### src/rtl/in_skew_buffer_pkg.sv
// Shared types and sizing helpers for the systolic-array input skew buffer.
package in_skew_buffer_pkg;

    localparam int DEF_I_WIDTH = 8;
    localparam int DEF_F_WIDTH = 8;
    localparam int DEF_N       = 3;
    localparam int DEF_W       = DEF_I_WIDTH + DEF_F_WIDTH;

    typedef enum logic [1:0] {
        IDLE,
        STREAM,
        DRAIN
    } skew_state_t;

    function automatic int rowsWidth(input int n);
        return $clog2(n + 1);
    endfunction

    function automatic int wordWidth(input int iw, input int fw);
        return iw + fw;
    endfunction

endpackage

### src/rtl/skew_row_delay.sv
// Enable-driven delay line for one array row; data, valid and last tags move together.
module skew_row_delay #(
    parameter int DEPTH = 1,
    parameter int W     = 16
) (
    input  logic         clk_i,
    input  logic         rst_n_i,
    input  logic         en_i,
    input  logic [W-1:0] in_data_i,
    input  logic         in_valid_i,
    input  logic         in_last_i,
    output logic [W-1:0] out_data_o,
    output logic         out_valid_o,
    output logic         out_last_o
);

    logic [W-1:0]     r_data [DEPTH];
    logic [DEPTH-1:0] r_valid;
    logic [DEPTH-1:0] r_last;

    always_ff @(posedge clk_i) begin
        if (!rst_n_i) begin
            for (int i = 0; i < DEPTH; i++) begin
                r_data[i] <= '0;
            end
            r_valid <= '0;
            r_last  <= '0;
        end else if (en_i) begin
            r_data[0]  <= in_data_i;
            r_valid[0] <= in_valid_i;
            r_last[0]  <= in_last_i;
            for (int i = 1; i < DEPTH; i++) begin
                r_data[i]  <= r_data[i-1];
                r_valid[i] <= r_valid[i-1];
                r_last[i]  <= r_last[i-1];
            end
        end
    end

    assign out_data_o  = r_data[DEPTH-1];
    assign out_valid_o = r_valid[DEPTH-1];
    assign out_last_o  = r_last[DEPTH-1];

endmodule

### src/rtl/in_skew_buffer.sv
// Input skew buffer: row r of each accepted vector is delayed by r advances so data
// enters the PE array diagonally; end-of-frame drains the stagger with zero-fill.
module in_skew_buffer
    import in_skew_buffer_pkg::*;
#(
    parameter int I_WIDTH    = DEF_I_WIDTH,
    parameter int F_WIDTH    = DEF_F_WIDTH,
    parameter int N          = DEF_N,
    parameter int ROWS_WIDTH = rowsWidth(N)
) (
    input  logic                                   clk_i,
    input  logic                                   rst_n_i,
    input  logic                                   cfg_ld_i,
    input  logic [ROWS_WIDTH-1:0]                  active_rows_i,
    input  logic [N*wordWidth(I_WIDTH,F_WIDTH)-1:0] in_data_i,
    input  logic                                   in_valid_i,
    input  logic                                   in_last_i,
    output logic                                   in_ready_o,
    output logic [N*wordWidth(I_WIDTH,F_WIDTH)-1:0] out_data_o,
    output logic [N-1:0]                           out_valid_o,
    output logic                                   out_last_o,
    output logic                                   busy_o
);

    localparam int W = wordWidth(I_WIDTH, F_WIDTH);

    skew_state_t           r_state;
    skew_state_t           w_nextState;
    logic [ROWS_WIDTH-1:0] r_activeRows;
    logic [ROWS_WIDTH-1:0] r_drainCnt;
    logic [ROWS_WIDTH-1:0] w_cfgRows;
    logic                  r_advQ;
    logic                  w_accept;
    logic                  w_advance;
    logic                  w_lastSel;
    logic [N-1:0]          w_rowValid;
    logic [N-1:0]          w_rowLast;

    assign in_ready_o = (r_state != DRAIN);
    assign w_accept   = in_valid_i & in_ready_o;
    assign w_advance  = w_accept | (r_state == DRAIN);
    assign busy_o     = (r_state != IDLE);

    always_comb begin
        w_cfgRows = active_rows_i;
        if (active_rows_i == '0) begin
            w_cfgRows = ROWS_WIDTH'(1);
        end else if (active_rows_i > ROWS_WIDTH'(N)) begin
            w_cfgRows = ROWS_WIDTH'(N);
        end
    end

    always_comb begin
        w_nextState = r_state;
        case (r_state)
            IDLE, STREAM: begin
                if (w_accept) begin
                    if (!in_last_i) begin
                        w_nextState = STREAM;
                    end else if (r_activeRows > ROWS_WIDTH'(1)) begin
                        w_nextState = DRAIN;
                    end else begin
                        w_nextState = IDLE;
                    end
                end
            end
            DRAIN: begin
                if (r_drainCnt <= ROWS_WIDTH'(1)) begin
                    w_nextState = IDLE;
                end
            end
            default: w_nextState = IDLE;
        endcase
    end

    // The drain counter is loaded with active_rows-1 on entry so the deepest active row empties exactly.
    always_ff @(posedge clk_i) begin
        if (!rst_n_i) begin
            r_state      <= IDLE;
            r_activeRows <= ROWS_WIDTH'(N);
            r_drainCnt   <= '0;
            r_advQ       <= 1'b0;
        end else begin
            r_state <= w_nextState;
            r_advQ  <= w_advance;
            if (r_state == IDLE && cfg_ld_i) begin
                r_activeRows <= w_cfgRows;
            end
            if (w_nextState == DRAIN && r_state != DRAIN) begin
                r_drainCnt <= r_activeRows - ROWS_WIDTH'(1);
            end else if (r_state == DRAIN) begin
                r_drainCnt <= r_drainCnt - ROWS_WIDTH'(1);
            end
        end
    end

    for (genvar r = 0; r < N; r++) begin : g_row
        logic         w_rowActive;
        logic [W-1:0] w_inWord;
        logic         w_inValid;
        logic         w_inLast;

        assign w_rowActive = (ROWS_WIDTH'(r) < r_activeRows);
        assign w_inWord    = (w_rowActive && r_state != DRAIN) ? in_data_i[r*W +: W] : '0;
        assign w_inValid   = w_rowActive & w_accept;
        assign w_inLast    = w_rowActive & w_accept & in_last_i;

        skew_row_delay #(
            .DEPTH(r + 1),
            .W    (W)
        ) u_rowDelay (
            .clk_i      (clk_i),
            .rst_n_i    (rst_n_i),
            .en_i       (w_advance),
            .in_data_i  (w_inWord),
            .in_valid_i (w_inValid),
            .in_last_i  (w_inLast),
            .out_data_o (out_data_o[r*W +: W]),
            .out_valid_o(w_rowValid[r]),
            .out_last_o (w_rowLast[r])
        );

        // Gating with the registered advance stops a held word from reading as valid twice.
        assign out_valid_o[r] = r_advQ & w_rowValid[r];
    end

    always_comb begin
        w_lastSel = 1'b0;
        for (int r = 0; r < N; r++) begin
            if (ROWS_WIDTH'(r) == r_activeRows - ROWS_WIDTH'(1)) begin
                w_lastSel = out_valid_o[r] & w_rowLast[r];
            end
        end
    end

    assign out_last_o = w_lastSel;

endmodule

### config.mk
export PLATFORM = asap7
export DESIGN_NAME = in_skew_buffer
export DESIGN_NICKNAME = d
export VERILOG_FILES = /design/src/rtl/in_skew_buffer_pkg.sv /design/src/rtl/skew_row_delay.sv /design/src/rtl/in_skew_buffer.sv
export SDC_FILE = /design/constraint.sdc
export NUM_CORES = 1
export LEC_CHECK = 0
export ABC_AREA = 1
export BUFFER_PORTS_ARGS = -buffer_cell BUFx2_ASAP7_75t_R
export CORE_MARGIN = 2
export CORE_UTILIZATION = 40
export CORNER = TC
export CTS_CLUSTER_DIAMETER = 25
export DETAILED_ROUTE_END_ITERATION = 6
export GPL_ROUTABILITY_DRIVEN = 1
export GPL_TIMING_DRIVEN = 0
export PLACE_DENSITY = 0.62
export SLEW_MARGIN = 20
export SYNTH_ARGS = -nofsm -noshare
export SYNTH_HDL_FRONTEND = slang
export SYNTH_HIERARCHICAL = 1
export SYNTH_MINIMUM_KEEP_SIZE = 0
export SYNTH_SLANG_ARGS = --single-unit
### constraint.sdc
# times in ps, capacitances in fF
create_clock -name clk_i -period 360 [get_ports clk_i]
set_input_delay 18 -clock clk_i [delete_from_list [all_inputs] [get_ports clk_i]]
set_output_delay 18 -clock clk_i [all_outputs]
set_load 5 [all_outputs]
==> metrics.md, run 1 <==
| Metric | Value |
|---|---|
| Status | complete, no violations |
| CP Class | reg2reg |
| Largest family of logic cells by synthesized area | simple AND/OR/NAND/NOR gates |
| Setup TNS | 0 ps |
| Routed Wire Length | 1930 um |
| Register area share after synthesis | 0.308 |
| Core outline area | 266 um2 |
| Number of global-route vias before repair | 6209 |
| Worst skew pair latency | 83 ps |
| Total CTS buffers | 17 |
| Detail Route Antenna Nets | 0 |
| Total Nets Final | 1033 |
| Ant. Diodes | 0 |
| Warnings, synthesis | 36 |
| Yosys cell types | 27 |
| FMAX | 3520 MHz |
| RR Startpoint | r_state[1]$_SDFF_PN0_ |
| Setup Buffers After CTS | 0 |
| Hold Crit Depth | 6 |
| Post-synthesis compound-gate area fraction | 0.0262 |
| WP depth | 9 |
| Die area | 420 um2 |
| Post-Synthesis Cells | 739 |
| Post-synthesis cell area | 109 um2 |
| Drt first-iter violations | 64 |
| Gpl congestion | 0.529 |
| # rows | 60 |
| Peak VDD IR | 3.31 mV |
| DRC | 0 |
| Final Core Density | 0.506 |
| Hold Vio Cnt, Final | 0 |
| Root buffer cell | BUFx4 |
| Area growth syn-to-layout | 23.8% |
| Worst EP required | 436 ps |
| Setup Skew | 5.21 ps |
| Cell accounting for the most synthesized area | DFFHQNx1 |
| Period utilization | 0.788 |
| Htree depth | 4 |
| Worst EP arrival | 360 ps |
| Number of synthesized register bits | 115 |
| Reg clk slew, reported paths | 16 ps |
| Slew Limit Fails | 0 |
| DR WL/cell | 1.74 um |
| Worst slew pin tran | 86.9 ps |
| Worst rel slew slack | 0.729 |
| Half-perimeter wire length after placement | 1430 um |
| Die Height | 20.5 um |
| XOR/XNOR share of the synthesized area | 0.00295 |
| Max clock buf depth | 2 |
| Crit path max-delay family | buffers and inverters |
| Syn_area_per_cell | 0.147 um2 |
| Leak Pwr | 0.120 uW |
| 1st-pass router iterations | 4 |
| Post-synthesis adder-cell area fraction | 0 |
| CP cell instances | BUFx6f > INVx4 > NAND2x2 > NAND2x1 > BUFx12f > INVx6 > BUFx10 > NAND3x2 > NAND2x2 |
| Final setup fails | 0 |
| Simple-gate share of the synthesized area | 0.512 |
| CP max stage cell | DFFHQNx1 |
| Clock sinks | 115 |
| Via count | 6308 |
| IO Pins | 109 |
| CTS tree | done |
| Die X | 20.5 um |
| Critical Path Source Type | flip-flop |
| Initial Utilization | 0.409 |
| Tot GR Track Use | 0.0580 |
| Crit-path max FO | 10 |
| Vias per cell | 5.68 |
| Synth area leaders | DFFHQNx1 31%, NAND3x1 24%, NAND3x2 8.3% |
| Max-cap violations | 0 |
| First-pass GRT wire length | 3100 um |
| Min cycle time layout | 284 ps |
| Placed cell area | 120 um2 |
| I/O Buffers | 108 |
| Largest net degree at the start of global routing | 17 |
| GRT Residual Overflow | 0 |
| Setup crit start | r_state[1]$_SDFF_PN0_ |
| Yosys top cell area share | 0.308 |
| Finished Cell Area | 135 um2 |
| Critical path endpoint category | flip-flop |
| Post-Syn Nets | 794 |
| CTS resizes | 0 |
| Unrepaired setup endpoints after global routing | no |
| Crit path buf inv count | 5 |
| Post-CTS Hold Buffers | 112 |
| Max incr delay on CP | 53 ps |
| Reg2reg path depth | 9 |
| Most used cell, CP | NAND2x2 |
| Worst Hold Class | in2reg |
| Hold Crit Start | in_data_i[14] |
| Layout cell share with drive strength beyond 1 | 0.469 |
| Power per cell area | 8730 mW/mm2 |
| Hold Slack | 10.6 ps |
flip-flops by register name, summed over array words and instances, names as in the netlist:
signal	count
g_row.u_rowDelay/out_last_o	1
g_row.u_rowDelay/out_valid_o	1
g_row.u_rowDelay/r_data	96
g_row.u_rowDelay/r_last	5
g_row.u_rowDelay/r_valid	5
r_activeRows	2
r_advQ	1
r_drainCnt	2
r_state	2
metrics by stage:
stage / worst slack (ps) / power, uW / std cells
6_report: 76.2 / 1180 / 1111
5_1_grt: 61.2 / 1210 / 1111
4_1_cts: 76.5 / 1180 / 1111
3_5_place_dp: 76.5 / 648 / 967
3_3_place_gp: 77.0 / 647 / 967
2_1_floorplan: 86.4 / 612 / 739
logic make-up (layout without fill, tap and decap cells):
family / after synthesis / count (layout)
AO/OA/AOI/OAI: 25 / 25
flip-flops: 115 / 115
buffers and inverters: 209 / 461
AND/OR/NAND/NOR: 388 / 388
XOR/XNOR: 2 / 2
cells in the final DEF (no fill, tap or decap), drive strengths merged, types with 3 or more instances in the layout:
master / synthesis / layout
AO21: 3 / 3
OAI21: 3 / 3
NOR2: 7 / 7
AND2: 41 / 41
NAND3: 195 / 195
INV: 126 / 135
AND3: 20 / 20
DFFHQN: 115 / 115
BUF: 83 / 326
NAND2: 125 / 125
AOI21: 16 / 16
cell type report:
class | count | area, um2
fillers | 1347 | 131
multi-input cells | 415 | 58.8
flip-flops and latches | 115 | 33.5
repair buffers | 220 | 16.0
plain buffers | 83 | 10.4
inverters | 126 | 5.96
clock buffers | 23 | 5.44
well taps | 120 | 3.50
clock inverters | 9 | 0.889
power breakdown:
part           switching, uW  internal [uW]  total, uW
logic                    144           98.6        242
registers               5.49            407        412
clock network            185            336        520
total                    334            841       1180
Yosys cell counts (all sizes together):
| cell | number |
|---|---|
| BUF | 83 |
| XOR2 | 2 |
| AO21 | 3 |
| NOR2 | 7 |
| AOI21 | 16 |
| OAI21 | 3 |
| AND2 | 41 |
| DFFHQN | 115 |
| NAND2 | 125 |
| AND3 | 20 |
| OA21 | 2 |
| AOI22 | 1 |
| INV | 126 |
| NAND3 | 195 |
worst paths after layout:
kind                                                                         to  slack, ps
worst max-delay path            g_row[2].u_rowDelay/r_data[0][27]$_SDFFCE_PN0P_         76
worst min-delay path            g_row[0].u_rowDelay/r_data[0][14]$_SDFFCE_PN0P_         11
worst max register to register  g_row[2].u_rowDelay/r_data[0][27]$_SDFFCE_PN0P_         76
worst min register to register      g_row[1].u_rowDelay/r_valid[1]$_SDFFE_PN0P_         63
per-layer routing:
layer,track usage,wire length [um],share of wire,vias up
M2,0.128,792,0.41,3318
M5,0.0205,87,0.045,0
M7,0,0,0,-
M1,-,-,-,2708
M6,0,0,0,0
M4,0.0235,146,0.076,73
M3,0.112,904,0.47,209
worst min-delay path: stages:
cell and delay, ps:
BUFx2 15, BUFx2 17, BUFx2 18, AND2x4 18
NAND3x1 13, NAND2x1 9
No activity file was read; power rests on OpenSTA's default activity.
==> run 2, diff against run 1 <==
--- a/config.mk
+++ b/config.mk
@@ -14,7 +14,7 @@
 export DETAILED_ROUTE_END_ITERATION = 6
 export GPL_ROUTABILITY_DRIVEN = 1
 export GPL_TIMING_DRIVEN = 0
-export PLACE_DENSITY = 0.62
+export PLACE_DENSITY = 0.65
 export SLEW_MARGIN = 20
 export SYNTH_ARGS = -nofsm -noshare
 export SYNTH_HDL_FRONTEND = slang
==> constraint.sdc (replaced) <==
# times in ps, capacitances in fF
create_clock -name clk_i -period 235 [get_ports clk_i]
set_input_delay 11.75 -clock clk_i [delete_from_list [all_inputs] [get_ports clk_i]]
set_output_delay 11.75 -clock clk_i [all_outputs]
set_load 5 [all_outputs]
==> metrics.md, run 2 (synthesis results as in run 1) <==
| Metric | Value |
|---|---|
| Reg clk slew, reported paths | 15 ps (about the same) |
| Detail Route Antenna Nets | 0 (unchanged) |
| Commonest non-fill, non-tap cell in the layout | BUFx2 |
| Worst EP required | 311 ps (-125 ps) |
| CP cell instances | BUFx6f > INVx5 > BUFx6f > AOI21x1 > AO21x2 > BUFx6f > BUFx12f > AND2x4 > NAND3x2 > NAND2x2 |
| CP Class | reg2reg |
| Die Height | 20.5 um (unchanged) |
| Total CTS buffers | 17 (unchanged) |
| Largest net degree at the start of global routing | 19 (+2) |
| Max clock buf depth | 2 (unchanged) |
| Worst slew pin tran | 131 ps (+44.2 ps) |
| Half-perimeter wire length after placement | 1460 um (+2.6%) |
| Status | finished with violations |
| Largest regs | g_row.u_rowDelay/r_data x96, g_row.u_rowDelay/r_last x5, g_row.u_rowDelay/r_valid x5 |
| Most frequent cells in the layout | 267 x BUFx2, 119 x INVx1, 115 x DFFHQNx1, 98 x NAND3x1, 97 x NAND3x2 |
| Period utilization | 1.06 (+0.268) |
| First-pass GRT wire length | 3330 um (+7.3%) |
| Most used cell, CP | BUFx6f |
| Die area | 420 um2 (unchanged) |
| Root buffer cell | BUFx4 |
| I/O Buffers | 108 (unchanged) |
| Fillers | 1182 (-12%) |
| Critical path endpoint category | flip-flop |
| Layout cell share with drive strength beyond 1 | 0.580 (+0.110) |
| Worst EP arrival | 324 ps (-36 ps) |
| Leak Pwr | 0.146 uW (+22%) |
| Worst Hold Class | in2reg |
| Vias per cell | 5.83 (+2.6%) |
| Placed cell area | 124 um2 (+3.0%) |
| 1st-pass router iterations | 4 (unchanged) |
| Area growth syn-to-layout | 43.6% |
| Power per cell area | 11900 mW/mm2 (+36%) |
| Initial Utilization | 0.409 (unchanged) |
| Peak VDD IR | 5.24 mV (+58%) |
| Worst skew pair latency | 83 ps (about the same) |
| Routed Wire Length | 2220 um (+15%) |
| Failing checks | negative setup slack |
| Crit path max-delay family | buffers and inverters |
| Worst setup margin | -13.3 ps (-89.5 ps) |
| Core outline area | 266 um2 (unchanged) |
| Gpl congestion | 0.535 (+1.1%) |
| IO Pins | 109 (unchanged) |
| Setup Skew | 5.12 ps (-0.0907 ps) |
| DR WL/cell | 1.89 um (+8.7%) |
| Via count | 6853 (+8.6%) |
| CTS tree | done |
| Place WS | -40.9 ps (-117 ps) |
| WP depth | 10 (+1) |
| GRT Residual Overflow | 0 (unchanged) |
| Hold Crit Depth | 6 (unchanged) |
| Crit path buf inv count | 5 (unchanged) |
| Final setup fails | 101 (+101) |
| DRC | 0 (unchanged) |
| CP max stage cell | DFFHQNx1 |
| Drt first-iter violations | 75 (+17%) |
| Critical Path Source Type | flip-flop |
| Worst rel slew slack | 0.591 (-0.138) |
| Design Power | 1850 uW (+58%) |
| Largest register FFs | 96 (unchanged) |
| Max incr delay on CP | 53 ps (about the same) |
| # rows | 60 (unchanged) |
| Tot GR Track Use | 0.0622 (+0.00422) |
| Slew Limit Fails | 0 (unchanged) |
| Die X | 20.5 um (unchanged) |
| Reg2reg path depth | 10 (+1) |
| Clock sinks | 115 (unchanged) |
| Min cycle time layout | 248 ps (-35.5 ps) |
| Crit-path max FO | 5 (-5) |
| Htree depth | 4 (unchanged) |
| Unrepaired setup endpoints after global routing | yes |
| Max-cap violations | 0 (unchanged) |
| Finished Cell Area | 156 um2 (+16%) |
| Number of global-route vias before repair | 6560 (+5.7%) |
| Reg with most FFs | g_row.u_rowDelay/r_data |
| Hold Vio Cnt, Final | 0 (unchanged) |
| FMAX | 4030 MHz (+14%) |
| Ant. Diodes | 0 (unchanged) |
| Total Nets Final | 1098 (+6.3%) |
==> run 2: layout make-up <==
cell class              instances  area [um2]  share of cell area
multi-input cells             415        68.8               0.441
inverters                     126        6.36              0.0407
clock inverters                10        1.21             0.00775
flip-flops and latches        115        33.5               0.215
clock buffers                  22        4.62              0.0296
repair buffers                285        25.7               0.165
repair inverters                3       0.525             0.00336
well taps                     120        3.50              0.0224
plain buffers                  80        11.9              0.0759
==> run 2: path summary, 6_finish.rpt <==
kind | startpoint | endpoint | slack [ps]
setup reg to reg | r_state[1]$_SDFF_PN0_ | g_row[0].u_rowDelay/r_data[0][6]$_SDFFCE_PN0P_ | -13
hold reg to reg | g_row[1].u_rowDelay/r_valid[1]$_SDFFE_PN0P_ | g_row[1].u_rowDelay/r_valid[1]$_SDFFE_PN0P_ | 67
setup / recovery | r_state[1]$_SDFF_PN0_ | g_row[0].u_rowDelay/r_data[0][6]$_SDFFCE_PN0P_ | -13
hold / removal | in_data_i[17] | g_row[1].u_rowDelay/r_data[0][1]$_SDFFCE_PN0P_ | 4
==> run 2: what timing repair did <==
action,in CTS,in global routing
cloned,11,11
resized for setup,58,117
setup buffers,21,13
endpoints found under the setup margin,109,111
hold buffers,117,10
pin swaps,21,74
endpoints found under the hold margin,60,10
==> run 2: worst reg2reg max path, stage by stage, from the launching register on <==
cell and delay, ps:
DFFHQNx1 53, BUFx6f 23, INVx5 9, BUFx6f 15, AOI21x1 15, AO21x2 38
BUFx6f 24, BUFx12f 18, AND2x4 19, NAND3x2 16, NAND2x2 10
==> run 2: per-stage QoR <==
step           utilization  cells  setup TNS (ps)  hold WS [ps]
6_report             0.587   1176            -546          3.94
5_1_grt              0.587   1176           -1551         0.598
3_3_place_gp         0.465    967           -2338          46.5
2_1_floorplan            -    739           -1217          6.03
3_5_place_dp         0.465    967           -2280          47.5
4_1_cts              0.541   1146           -65.5         0.376
==> run 2: report_power, final <==
part	switching [uW]	internal (uW)	leakage (uW)	total [uW]
Clock	283	435	0.00822	718
Sequential	8.79	624	0.0256	632
Combinational	281	223	0.112	504
==> run 2: metal layers <==
layer / vias to the layer above / wire (um) / track usage
M1: 2790 / - / -
M2: 3686 / 867 / 0.140
M3: 299 / 1080 / 0.121
M4: 78 / 180 / 0.0258
M5: 0 / 90 / 0.0176
M6: 0 / 0 / 0
M7: - / 0 / 0
==> run 3, diff against run 2 <==
--- a/config.mk
+++ b/config.mk
@@ -14,7 +14,7 @@
 export DETAILED_ROUTE_END_ITERATION = 6
 export GPL_ROUTABILITY_DRIVEN = 1
 export GPL_TIMING_DRIVEN = 0
-export PLACE_DENSITY = 0.65
+export PLACE_DENSITY = 0.62
 export SLEW_MARGIN = 20
 export SYNTH_ARGS = -nofsm -noshare
 export SYNTH_HDL_FRONTEND = slang
==> constraint.sdc (replaced) <==
# times in ps, capacitances in fF
create_clock -name clk_i -period 290 [get_ports clk_i]
set_input_delay 14.5 -clock clk_i [delete_from_list [all_inputs] [get_ports clk_i]]
set_output_delay 14.5 -clock clk_i [all_outputs]
set_load 5 [all_outputs]
==> metrics.md, run 3 (synthesis results as in run 1) <==
| Metric | Value |
|---|---|
| Status | complete, no violations |
| Core outline area | 266 um2 (unchanged) |
| CTS tree | done |
| Detail Route Antenna Nets | 0 (unchanged) |
| Vias per cell | 5.65 (-3.0%) |
| Setup Skew | 5.27 ps (+0.151 ps) |
| Power per cell area | 10800 mW/mm2 (-8.8%) |
| Sequential share of power | 0.351 (+0.010) |
| Half-perimeter wire length after placement | 1430 um (-2.5%) |
| Tot GR Track Use | 0.0580 (-0.00423) |
| Period utilization | 0.937 (-0.120) |
| Clock network power share | 0.443 (+0.056) |
| Ant. Diodes | 0 (unchanged) |
| Htree depth | 4 (unchanged) |
| Leak Pwr | 0.120 uW (-18%) |
| Critical path endpoint category | flip-flop |
| Hold Vio Cnt, Final | 0 (unchanged) |
| Peak VDD IR | 4.11 mV (-22%) |
| Crit-path max FO | 10 (+5) |
| Most frequent cells in the layout | 259 x BUFx2, 164 x NAND3x1, 121 x INVx1, 115 x DFFHQNx1, 76 x NAND2x1 |
| First-pass GRT wire length | 3100 um (-6.8%) |
| Unrepaired setup endpoints after global routing | no |
| Root buffer cell | BUFx4 |
| DRC | 0 (unchanged) |
| Gpl congestion | 0.529 (-1.1%) |
| GRT Residual Overflow | 0 (unchanged) |
| Final setup fails | 0 (-100%) |
| Worst Hold Class | in2reg |
| Worst slew pin tran | 79.4 ps (-51.6 ps) |
| Layout cell share with drive strength beyond 1 | 0.471 (-0.109) |
| I/O Buffers | 108 (unchanged) |
| Die area | 420 um2 (unchanged) |
| Number of global-route vias before repair | 6215 (-5.3%) |
| Worst EP arrival | 341 ps (+17 ps) |
| Switching Fraction | 0.284 (-0.0246) |
| Logic pwr share | 0.206 (-0.066) |
| M2 wire length | 798 um (-8.0%) |
| Routed Wire Length | 1930 um (-13%) |
| Net Switching | 415 uW (-28%) |
| IO Pins | 109 (unchanged) |
| Finished Cell Area | 135 um2 (-14%) |
| # rows | 60 (unchanged) |
| Max-cap violations | 0 (unchanged) |
| Slew Limit Fails | 0 (unchanged) |
| Die X | 20.5 um (unchanged) |
| Worst EP required | 359 ps (+49 ps) |
| Total CTS buffers | 17 (unchanged) |
| Critical Path Source Type | flip-flop |
| Die Height | 20.5 um (unchanged) |
| Reg clk slew, reported paths | 16 ps (about the same) |
| FMAX | 3680 MHz (-8.6%) |
| Placed cell area | 120 um2 (-2.9%) |
| Reg with most FFs | g_row.u_rowDelay/r_data |
| Largest register FFs | 96 (unchanged) |
| M4 wire length | 142 um (-21%) |
| Max clock buf depth | 2 (unchanged) |
| Uppermost layer routed | M5 |
| Setup TNS | 0 ps (+546 ps) |
| Commonest non-fill, non-tap cell in the layout | BUFx2 |
| Final Core Density | 0.507 (-0.0806) |
| Total Nets Final | 1034 (-5.8%) |
| Largest net degree at the start of global routing | 17 (-2) |
| Via count | 6288 (-8.2%) |
| Worst skew pair latency | 83 ps (about the same) |
| Fillers | 1347 (+14%) |
| DR WL/cell | 1.74 um (-8.0%) |
| Area growth syn-to-layout | 23.9% |
| Setup Buffers After CTS | 0 (-100%) |
| CP Class | reg2reg |
| Largest regs | g_row.u_rowDelay/r_data x96, g_row.u_rowDelay/r_last x5, g_row.u_rowDelay/r_valid x5 |
| WL M3 | 907 um (-16%) |
| 1st-pass router iterations | 4 (unchanged) |
| Worst rel slew slack | 0.752 (+0.161) |
| Initial Utilization | 0.409 (unchanged) |
| Min cycle time layout | 272 ps (+23.4 ps) |
| P_int | 1040 uW (-19%) |
| Drt first-iter violations | 62 (-17%) |
| Clock sinks | 115 (unchanged) |
==> run 3: changes by cell type in the layout (fill, tap and decap cells not counted), sizes merged <==
cell     previous run  this run
BUF               387       327
INV               137       135
CKINVDC             2         0
==> run 3: path summary, 6_finish.rpt <==
kind / start / to / slack (ps) / depth (start not counted)
worst max-delay path: r_state[1]$_SDFF_PN0_ / g_row[0].u_rowDelay/r_data[0][10]$_SDFFCE_PN0P_ / 18 / 8
worst min-delay path: in_data_i[14] / g_row[0].u_rowDelay/r_data[0][14]$_SDFFCE_PN0P_ / 7 / 6
worst max register to register: r_state[1]$_SDFF_PN0_ / g_row[0].u_rowDelay/r_data[0][10]$_SDFFCE_PN0P_ / 18 / 8
worst min register to register: g_row[1].u_rowDelay/r_last[0]$_SDFFE_PN0P_ / g_row[1].u_rowDelay/r_last[1]$_SDFFE_PN0P_ / 63 / 3
==> run 3: layout make-up <==
type                            count  area, um2  share of cell area
Sequential cell                   115       33.5               0.249
Inverter                          126       5.96              0.0443
Timing Repair Buffer              221       16.1               0.120
Tap cell                          120       3.50              0.0260
Clock buffer                       23       5.44              0.0404
Multi-Input combinational cell    415       58.8               0.437
Clock inverter                      9      0.889             0.00660
Buffer                             83       10.4              0.0775
==> run 3: per-stage QoR <==
step / worst slack, ps / power, uW / std cells / hold WS, ps
CTS: 6.47 / 1470 / 1112 / 2.87
detailed placement: 6.46 / 804 / 967 / 50.3
finish: 18.3 / 1460 / 1112 / 7.02
global route: 3.73 / 1500 / 1112 / 2.08
floorplan: 16.4 / 759 / 739 / 8.78
global placement: 7.00 / 803 / 967 / 50.1
==> run 3: power by group through the flow <==
stage	Sequential [uW]	Clock, uW	Combinational [uW]
global placement	527	0	277
global route	512	672	315
floorplan	526	0	233
CTS	512	654	303
finish	512	646	301
detailed placement	527	0	277
==> run 3: repair_timing <==
item	in CTS	in global routing
hold buffers	113	0
hold endpoints to repair	60	0
setup endpoints to repair	0	29
resized for setup	0	1
==> run 3: critical path: stages, from the launching register on <==
cell and delay (ps):
DFFHQNx1 54, BUFx6f 24, INVx4 11, AOI21x1 39, AO21x2 47, BUFx12f 28, AND2x4 21, NAND3x1 13
NAND2x2 14
==> run 3: metal layers <==
metal	global-route usage	up-vias
M1	-	2710
M3	0.112	207
M5	0.0205	0
M7	0	-
M2	0.128	3297
M4	0.0235	74
M6	0	0
